[config.mk]
export PLATFORM = asap7
export DESIGN_NAME = pipelined_ks_addsub
export DESIGN_NICKNAME = d
export VERILOG_FILES = /design/src/rtl/pipelined_ks_addsub.sv
export SDC_FILE = /design/constraint.sdc
export NUM_CORES = 1
export LEC_CHECK = 0
export BUFFER_PORTS_ARGS = -buffer_cell BUFx4_ASAP7_75t_R
export CORE_MARGIN = 1
export CORE_UTILIZATION = 55
export CORNER = TC
export DETAILED_ROUTE_END_ITERATION = 10
export PLACE_DENSITY = 0.79
export SYNTH_ARGS = -nofsm -noshare
export SYNTH_HDL_FRONTEND = slang
export SYNTH_SLANG_ARGS = --single-unit
[constraint.sdc]
# times in ps, capacitances in fF
create_clock -name clk -period 280 [get_ports clk]
set_input_delay 56 -clock clk [delete_from_list [all_inputs] [get_ports clk]]
set_output_delay 56 -clock clk [all_outputs]
set_load 1 [all_outputs]
[src/rtl/pipelined_ks_addsub.sv]
// Parametrised Kogge-Stone adder/subtractor with optional register stages after the
// GP generation and after every prefix level. A single global stall freezes the whole
// pipeline when the output holds a result the consumer has not taken.
module pipelined_ks_addsub #(
  parameter int unsigned WIDTH     = 32,
  parameter bit          PIPELINED = 1'b1,
  parameter int unsigned TAG_W     = 4
) (
  input  logic             clk,
  input  logic             rst_n,
  input  logic             in_valid,
  output logic             in_ready,
  input  logic [WIDTH-1:0] in_x,
  input  logic [WIDTH-1:0] in_y,
  input  logic             in_cin,
  input  logic             in_sub,
  input  logic [TAG_W-1:0] in_tag,
  output logic             out_valid,
  input  logic             out_ready,
  output logic [WIDTH-1:0] out_sum,
  output logic             out_cout,
  output logic             out_ovf,
  output logic [TAG_W-1:0] out_tag
);

  localparam int L = $clog2(WIDTH);

  // Everything that has to travel alongside one operation through the prefix tree.
  typedef struct packed {
    logic             vld;
    logic [TAG_W-1:0] tag;
    logic             c0;
    logic [WIDTH-1:0] p0;
    logic [WIDTH-1:0] p;
    logic [WIDTH-1:0] g;
  } stage_t;

  // One Kogge-Stone level at distance 2^k; bits below the distance pass through.
  function automatic stage_t prefix_level(input stage_t s, input int k);
    stage_t o;
    int     d;
    o = s;
    d = 32'sd1 << k;
    for (int i = 0; i < int'(WIDTH); i++) begin
      if (i >= d) begin
        o.g[i] = s.g[i] | (s.p[i] & s.g[i-d]);
        o.p[i] = s.p[i] & s.p[i-d];
      end
    end
    return o;
  endfunction

  logic             w_stall;
  logic [WIDTH-1:0] w_yp;
  logic             w_c0;
  stage_t           w_in;
  stage_t           w_last;
  logic [WIDTH:0]   w_carry;
  logic [WIDTH-1:0] w_sum;
  logic             w_cout;
  logic             w_ovf;

  logic             r_out_valid;
  logic [WIDTH-1:0] r_sum;
  logic             r_cout;
  logic             r_ovf;
  logic [TAG_W-1:0] r_tag;

  assign w_stall  = r_out_valid & ~out_ready;
  assign in_ready = ~w_stall;

  // Operand conditioning: subtraction is X + ~Y + 1, carry-in ignored.
  assign w_yp = in_sub ? ~in_y : in_y;
  assign w_c0 = in_sub | in_cin;

  // Generate/propagate for the incoming operation.
  always_comb begin
    w_in     = '0;
    w_in.vld = in_valid & in_ready;
    w_in.tag = in_tag;
    w_in.c0  = w_c0;
    w_in.p0  = in_x ^ w_yp;
    w_in.p   = in_x ^ w_yp;
    w_in.g   = in_x & w_yp;
  end

  if (PIPELINED) begin : g_pipe
    // r_stg[0] holds GP; r_stg[k+1] holds the result of prefix level k.
    stage_t r_stg [0:L];

    // Whole pipeline advances together or freezes together; bubbles are kept.
    always_ff @(posedge clk or negedge rst_n) begin
      if (!rst_n) begin
        for (int k = 0; k <= L; k++) begin
          r_stg[k] <= '0;
        end
      end else if (!w_stall) begin
        r_stg[0] <= w_in;
        for (int k = 0; k < L; k++) begin
          r_stg[k+1] <= prefix_level(r_stg[k], k);
        end
      end
    end

    assign w_last = r_stg[L];
  end else begin : g_comb
    // Full prefix tree evaluated in one cycle ahead of the output register.
    always_comb begin
      stage_t v;
      v = w_in;
      for (int k = 0; k < L; k++) begin
        v = prefix_level(v, k);
      end
      w_last = v;
    end
  end

  // Carries from the group terms: c_i = G[i-1] | (P[i-1] & c0).
  always_comb begin
    w_carry    = '0;
    w_carry[0] = w_last.c0;
    for (int i = 1; i <= int'(WIDTH); i++) begin
      w_carry[i] = w_last.g[i-1] | (w_last.p[i-1] & w_last.c0);
    end
  end

  assign w_sum  = w_last.p0 ^ w_carry[WIDTH-1:0];
  assign w_cout = w_carry[WIDTH];
  assign w_ovf  = w_carry[WIDTH-1] ^ w_carry[WIDTH];

  // Output register; holds its result while the consumer stalls.
  always_ff @(posedge clk or negedge rst_n) begin
    if (!rst_n) begin
      r_out_valid <= 1'b0;
      r_sum       <= '0;
      r_cout      <= 1'b0;
      r_ovf       <= 1'b0;
      r_tag       <= '0;
    end else if (!w_stall) begin
      r_out_valid <= w_last.vld;
      r_sum       <= w_sum;
      r_cout      <= w_cout;
      r_ovf       <= w_ovf;
      r_tag       <= w_last.tag;
    end
  end

  assign out_valid = r_out_valid;
  assign out_sum   = r_sum;
  assign out_cout  = r_cout;
  assign out_ovf   = r_ovf;
  assign out_tag   = r_tag;

endmodule
==> results of run 1 <==
[report_power, final]
part | internal [W] | switching (W)
registers | 0.00378 | 0.000958
clock network | 0.000896 | 0.000881
logic | 0.00187 | 0.00151
[worst paths after layout]
check | end | from | cells past startpoint | slack (ps)
max in group asynchronous | g_pipe.r_stg[537] | rst_n | 4 | 167
setup / recovery | in_ready | out_valid | 4 | -19
hold reg to reg | g_pipe.r_stg[73] | g_pipe.r_stg[175] | 1 | 49
min in group asynchronous | g_pipe.r_stg[198] | rst_n | 4 | 12
hold / removal | g_pipe.r_stg[515] | in_y[5] | 4 | 3
setup reg to reg | g_pipe.r_stg[501] | out_valid | 9 | -19
[synthesized netlist by cell type]
| cell | instances | share of area |
|---|---|---|
| AOI21x1 | 375 | 0.11 |
| INVx1 | 72 | 0.0080 |
| OAI21x1 | 161 | 0.048 |
| AND2x2 | 279 | 0.062 |
| OR3x1 | 161 | 0.036 |
| NOR2x2 | 1 | 0.00037 |
| BUFx6f | 5 | 0.0019 |
| OA211x2 | 129 | 0.038 |
| BUFx4f | 14 | 0.0041 |
| NAND2x1 | 7 | 0.0016 |
| XNOR2x2 | 64 | 0.026 |
| OA21x2 | 39 | 0.010 |
| NOR2x1 | 37 | 0.0082 |
| XOR2x2 | 33 | 0.013 |
| BUFx3 | 57 | 0.013 |
| DFFASRHQNx1 | 614 | 0.59 |
| AO21x1 | 71 | 0.016 |
| TIEHIx1 | 1 | 0.00011 |
| BUFx2 | 66 | 0.012 |
| INVx3 | 1 | 0.00019 |
[what timing repair did]
action	in CTS	in global routing
setup buffers	7	48
pin swaps	40	15
resized for setup	62	188
hold buffers	65	1
endpoints found under the setup margin	2	544
hold endpoints to repair	189	1
cloned	12	41
[per-layer routing]
metal,vias up,global-route usage,part of all wire
M1,8591,-,-
M2,14500,0.290,0.34
M3,2037,0.234,0.52
M4,130,0.0183,0.13
M5,0,0.0142,0.016
M6,0,0,0
M7,-,0,0
[per-stage QoR]
| stage | area, sq um | std cells | total power (W) | TNS (ps) |
|---|---|---|---|---|
| after floorplan | 421 | 2800 | 0.00692 | 0 |
| after global placement | 439 | 3114 | 0.00757 | -31.7 |
| after detailed placement | 439 | 3114 | 0.00764 | -1.12 |
| after CTS | 462 | 3254 | 0.00947 | -2041 |
| after global routing | 482 | 3343 | 0.0101 | -4543 |
| final | 482 | 3343 | 0.00990 | -2521 |
[sequential cells by signal, indices dropped and copies added, names as in the netlist]
signal,count
out_cout,1
out_tag,4
out_valid,1
out_sum,32
g_pipe.r_stg,575
out_ovf,1
[worst reg2reg max path: stages (launching register included)]
cell and delay, ps:
DFFASRHQNx1 72, NOR2x2 19, BUFx6f 22, INVx11 7, BUFx6f 20, BUFx16f 34, BUFx6f 31, BUFx12f 23
BUFx12f 26, AOI21x1 13
[cell type report]
type                    count  share of cell area
well taps                 246              0.0149
repair inverters            1            0.000182
repair buffers            382               0.108
clock inverters            11             0.00248
clock buffers              45              0.0244
multi-input cells        1357               0.304
tie cells                 614              0.0557
flip-flops and latches    614               0.483
inverters                  73             0.00693
[cell families (layout without fill, tap and decap cells)]
logic type,Yosys count,count (layout),share of synthesized area
AND/OR/NAND/NOR,485,485,0.108
flip-flops,614,614,0.591
other,1,614,0.000111
AO/OA/AOI/OAI,775,775,0.223
buffers and inverters,215,512,0.0390
XOR/XNOR,97,97,0.0395
==> results.tsv, run 1 <==
metric	value	unit
status	complete, but fails checks	
violated checks	negative setup slack	
area of the die	827	sq um
via/cell ratio	7.55	
Yosys reg bits	614	
clk root buf	BUFx8	
Cell Rows	98	
most frequent cells in the layout	DFFASRHQNx1 (614), TIEHIx1 (614), AOI21x1 (375), AND2x2 (267)	
LEAKAGE	334	nW
Starting Density	0.557	
Fmax	3.34	GHz
Mapped Cells	2187	
Synth Area per Inst	0.180	sq um
RSZ-0062 raised after global routing	true	
Finished Core Util	0.681	
FF/Latch Area	233	sq um
routed len/inst	2.54	microns
gr usage total	0.113	
routability cong.	0.580	
crit-path cells	NOR2x2 -> BUFx6f -> INVx11 -> BUFx6f	
core area	707	sq um
CP max FO	2	
post-place setup slack	-0.923	ps
I/O pin cnt	114	
ant diodes	0	
first-pass GRT wire length	12300	microns
CP arrival	243	ps
crit path time final	299	ps
grt total ovfl	0	
dpl hpwl	5610	microns
CTS buffer count	31	
Slew @ Worst Pin	202	ps
CTS tree	built	
PortBufs	113	
M3 wire len	4390	microns
Worst Path Required	224	ps
drt pass-1 iters	5	
chip height	28.8	microns
Peak VDD IR	10900	uV
final hold violations	0	
H-tree lvl count	1	
Yosys warning count	1	
register area share after synthesis	0.591	
final hold slack	3.07	ps
CP endpoint kind	output port	
Final Slew Violations	0	
post-layout net count	3148	
Slowest cell on crit path	DFFASRHQNx1	
drt initial violations	768	
largest net degree at the start of global routing	121	
via count of the first global-routing pass	21600	
slowest cell delay on critical path	69	ps
antenna viol nets, final	0	
maximum root-to-sink buffer count	3	
startpoint types	flip-flop	
Skew-Pair Late Insertion Delay	107	ps
Clock Sinks	614	
top cell family by delay on the critical path	flip-flops	
share of post-route cells with drive strength above 1	0.318	
DR DRC count	0	
critical path class	reg2out	
Worst slew margin	0.369	
# fillers	2950	
routed via count	25300	
PwrDens	20500	nW/um^2
Mapped Area	394	sq um
Final Worst Setup Slack	-19.2	ps
HP Class	in2reg	
WL M2	2850	microns
final setup vio count	364	
distinct cell type count after synthesis	20	
Clk pin slew, worst setup/hold paths	19	ps
Max Cap Viol	0	
Most Frequent Cell on Critical Path	BUFx6f	
final wirelength	8490	microns
Buffers & Inverters on Critical Path	3	
M4 wire len	1110	microns
area of the multi-input gates	147	sq um
worst clock skew	14.5	ps
Area Growth Syn to Fin	22.3	%
final worst-path cycle share	1.07	
Die Width	28.8	microns
Note: power is estimated with default switching activity, not from simulation.
==> run 2, diff against run 1 <==
Settings changed: CTS_CLUSTER_DIAMETER set to 20.
Clock period 280 ps to 333 ps, I/O delays scaled along.
==> results.tsv, run 2 (synthesis gave the netlist of run 1 again) <==
metric	value	unit
HP Class	in2reg	
PwrDens	17300	nW/um^2
violated checks	negative setup slack	
Cell Rows	98	
drt pass-1 iters	6	
drt initial violations	847	
status	complete, but fails checks	
core area	707	sq um
Max Cap Viol	0	
maximum root-to-sink buffer count	3	
final setup vio count	8	
Final Worst Setup Slack	-5.65	ps
Switch Pwr	0.00267	W
# fillers	3249	
Slew @ Worst Pin	256	ps
grt total ovfl	0	
clk root buf	BUFx8	
CP max FO	82	
via count of the first global-routing pass	21000	
max FFs per register	575	
via/cell ratio	7.45	
CP endpoint kind	flip-flop	
antenna viol nets, final	0	
Skew-Pair Late Insertion Delay	106	ps
most frequent cells in the layout	DFFASRHQNx1 (614), TIEHIx1 (614), AOI21x1 (375), AND2x2 (279)	
routed via count	23700	
area of the die	827	sq um
PortBufs	113	
CTS tree	built	
Area Growth Syn to Fin	14.7	%
Peak VDD IR	8240	uV
Starting Density	0.557	
Internal	0.00515	W
post-layout net count	2989	
Sw Ratio	0.341	
Die Width	28.8	microns
combinational fraction of design power	0.304	
RSZ-0062 raised after global routing	false	
Final Non-Filler Cells	3185	
I/O pin cnt	114	
final wirelength	7580	microns
ant diodes	0	
post-place setup slack	34.0	ps
Clock Sinks	614	
critical path class	reg2reg	
LEAKAGE	289	nW
placed cell count	3085	
CTS buffer count	31	
chip height	28.8	microns
startpoint types	flip-flop	
DR DRC count	0	
Clk pin slew, worst setup/hold paths	21	ps
clock power share	0.190	
worst clock skew	13.3	ps
share of post-route cells with drive strength above 1	0.281	
routability cong.	0.579	
total power	0.00782	W
Top reg by flops	g_pipe.r_stg	
first-pass GRT wire length	12000	microns
routed len/inst	2.38	microns
crit path time final	339	ps
gr usage total	0.110	
Finished Core Util	0.639	
largest net degree at the start of global routing	100	
H-tree lvl count	1	
final worst-path cycle share	1.02	
Flop pwr share	0.506	
Final Slew Violations	0	
dpl hpwl	5510	microns
CP arrival	414	ps
final hold violations	0	
Fmax	2.95	GHz
Worst slew margin	0.199	
Worst Path Required	409	ps
[run 2: cell types whose count changed in the layout (fill, tap and decap cells not counted), moves of 2 or more]
cell and change:
BUFx4 -3, BUFx4f -11, BUFx2 -28, INVx3 +2
AND2x4 -12, BUFx10 +6, AND2x2 +12, BUFx3 -19
BUFx12f -72, BUFx6f -24, BUFx16f -5, BUFx8 -5
INVx5 +3
[run 2: worst paths after layout]
| check | startpoint | endpoint | slack [ps] | cells past startpoint |
|---|---|---|---|---|
| max in group asynchronous | rst_n | g_pipe.r_stg[52] | 210 | 3 |
| worst min-delay path | in_tag[2] | g_pipe.r_stg[609] | 3 | 3 |
| worst max register to register | out_valid | g_pipe.r_stg[448] | -6 | 7 |
| min in group asynchronous | rst_n | out_sum[11] | 7 | 3 |
| worst max-delay path | out_valid | g_pipe.r_stg[448] | -6 | 7 |
| worst min register to register | g_pipe.r_stg[479] | g_pipe.r_stg[377] | 43 | 1 |
[run 2: metrics by stage]
step	cell area (sq um)	hold WS, ps	TNS (ps)
global placement	436	54.9	0
finish	452	3.30	-35.3
detailed placement	436	55.1	0
global route	452	2.81	0
CTS	452	1.81	0
floorplan	421	45.4	0
[run 2: power groups by stage]
stage / logic, W / clock network [W] / registers [W]
finish: 0.00238 / 0.00148 / 0.00396
global route: 0.00250 / 0.00154 / 0.00400
CTS: 0.00238 / 0.00149 / 0.00395
detailed placement: 0.00236 / 0 / 0.00401
global placement: 0.00232 / 0 / 0.00399
floorplan: 0.00201 / 0 / 0.00380
[run 2: layout make-up]
| type | instances | area, sq um | area share |
|---|---|---|---|
| tie cells | 614 | 26.9 | 0.0594 |
| clock buffers | 42 | 11.4 | 0.0252 |
| inverters | 73 | 3.34 | 0.00739 |
| flip-flops and latches | 614 | 233 | 0.515 |
| well taps | 246 | 7.17 | 0.0159 |
| repair buffers | 223 | 23.2 | 0.0513 |
| repair inverters | 1 | 0.0875 | 0.000194 |
| multi-input cells | 1357 | 146 | 0.323 |
| clock inverters | 15 | 1.30 | 0.00287 |
[run 2: metal layers]
metal	share of wire	track usage	wire [microns]
M7	0	0	0
M6	0	0	0
M5	0.014	0.0108	106
M4	0.11	0.0161	856
M3	0.51	0.223	3900
M2	0.36	0.291	2710
[run 2: timing repair]
action / 4_1_cts / 5_1_grt
setup buffers: 2 / 1
hold buffers: 39 / 0
gates cloned: 1 / 0
gates resized for setup: 0 / 1
setup endpoints to repair: 1 / 77
pin swaps: 1 / 2
hold endpoints to repair: 77 / 0
[run 2: critical path, stage by stage, from the launching register on]
cell and delay [ps]:
DFFASRHQNx1 68, NOR2x2 19, BUFx3 25, BUFx3 19
BUFx10 30, BUFx24 40, OR3x1 50, OAI21x1 10
==> run 3, diff against run 2 <==
Settings changed: CORE_UTILIZATION 55 to 40, MAX_ROUTING_LAYER set to M5, PLACE_DENSITY 0.79 to not set.
==> results.tsv, run 3 (synthesis gave the netlist of run 1 again) <==
metric	value	unit
status	complete, but fails checks	
violated checks	negative setup slack	
final setup vio count	43	
I/O pin cnt	114	
crit path time final	343	ps
first-pass GRT wire length	12500	microns
slowest cell delay on critical path	68	ps
Finished Core Util	0.466	
maximum root-to-sink buffer count	3	
drt pass-1 iters	4	
largest net degree at the start of global routing	101	
drt initial violations	743	
final worst-path cycle share	1.03	
CP max FO	81	
startpoint types	flip-flop	
HP Class	in2reg	
dpl hpwl	5800	microns
CP arrival	413	ps
routed len/inst	2.50	microns
FF/Latch Area	233	sq um
area of the die	1110	sq um
worst r2r src	out_valid	
Most Frequent Cell on Critical Path	BUFx3	
Peak VDD IR	6830	uV
antenna viol nets, final	0	
via/cell ratio	7.28	
routed via count	23300	
RSZ-0062 raised after global routing	true	
Setup crit start	out_valid	
DR DRC count	0	
reg-to-reg endpoint	g_pipe.r_stg[390]	
post-place setup slack	31.6	ps
Slowest cell on crit path	DFFASRHQNx1	
worst clock skew	10.7	ps
clk root buf	BUFx8	
Top reg by flops	g_pipe.r_stg	
CP endpoint	g_pipe.r_stg[390]	
critical path class	reg2reg	
gr usage total	0.113	
area of the multi-input gates	146	sq um
H-tree lvl count	2	
Starting Density	0.405	
Clk pin slew, worst setup/hold paths	19	ps
Cell Rows	115	
Slew @ Worst Pin	207	ps
fin area	453	sq um
final hold slack	6.35	ps
ant diodes	0	
via count of the first global-routing pass	20700	
most frequent cells in the layout	DFFASRHQNx1 (614), TIEHIx1 (614), AOI21x1 (375), AND2x2 (276)	
PwrDens	17600	nW/um^2
LEAKAGE	291	nW
Worst Path Required	403	ps
Clock Sinks	614	
grt total ovfl	0	
Final Worst Setup Slack	-10.0	ps
CTS tree	built	
post-layout net count	2968	
total power	0.00797	W
Area Growth Syn to Fin	15.1	%
Final Slew Violations	0	
routability cong.	0.620	
final wirelength	8010	microns
Skew-Pair Late Insertion Delay	97	ps
Die Width	33.4	microns
# fillers	4632	
Worst slew margin	0.353	
PortBufs	113	
r2r setup slk	-10	ps
R2R depth	7	
max FFs per register	575	
core area	972	sq um
CTS buffer count	35	
CP endpoint kind	flip-flop	
final hold violations	0	
chip height	33.4	microns
Fmax	2.92	GHz
share of post-route cells with drive strength above 1	0.276	
Max Cap Viol	0	
crit-path cells	NOR2x2 -> BUFx3 -> BUFx3 -> BUFx6f -> BUFx12f -> AND2x4 -> AOI21x1	
Placed Area	437	sq um
[run 3: changes by cell type in the layout (fill, tap and decap cells not counted), sizes merged]
cell	delta
CKINVDC	+1
INV	-12
BUF	-11
[run 3: critical path: cells and delay by family (launching register included)]
kind,cells,cell delay [ps]
buffers and inverters,4,102
and+or+nand+nor,2,74
AOI/OAI and AO/OA,1,14
DFF,1,68
[run 3: stage by stage]
stage	std cells	setup TNS, ps
2_1_floorplan	2800	0
3_3_place_gp	3132	0
3_5_place_dp	3132	0
4_1_cts	3202	0
5_1_grt	3205	-1.46
6_report	3205	-232
[run 3: per-layer routing]
layer,wire [microns],GRT usage,part of all wire
M7,0,-,0
M6,0,-,0
M5,102,0.0102,0.013
M4,549,0.0142,0.069
M3,3860,0.165,0.48
M2,3500,0.239,0.44
[run 3: where the power goes]
group,total [W],switching (W),internal [W]
clock network,0.00162,0.000747,0.000868
registers,0.00398,0.000793,0.00318
logic,0.00238,0.00114,0.00124
total,0.00797,0.00268,0.00529
[run 3: how the worst min path moves through the flow]
stage	slack, ps	depth (start not counted)	endpoint	start
after global routing	3	4	g_pipe.r_stg[512]	in_x[2]
final	6	4	g_pipe.r_stg[533]	in_x[23]
after detailed placement	56	1	g_pipe.r_stg[52]	g_pipe.r_stg[52]
after floorplan	45	0	g_pipe.r_stg[0]	rst_n
after CTS	2	4	g_pipe.r_stg[534]	in_x[24]
after global placement	55	1	out_valid	g_pipe.r_stg[101]
[run 3: layout make-up]
type / count / area share
multi-input cells: 1357 / 0.322
tie cells: 614 / 0.0592
inverters: 73 / 0.00736
well taps: 288 / 0.0185
clock buffers: 57 / 0.0306
repair buffers: 197 / 0.0474
flip-flops and latches: 614 / 0.513
clock inverters: 3 / 0.00119
repair inverters: 2 / 0.000386
[run 3: what timing repair did]
action / in CTS / in global routing
setup buffers: 2 / 1
hold endpoints to repair: 29 / 0
pin swaps: 1 / 5
gates resized for setup: 0 / 10
gates cloned: 1 / 2
hold buffers: 7 / 0
endpoints found under the setup margin: 1 / 205
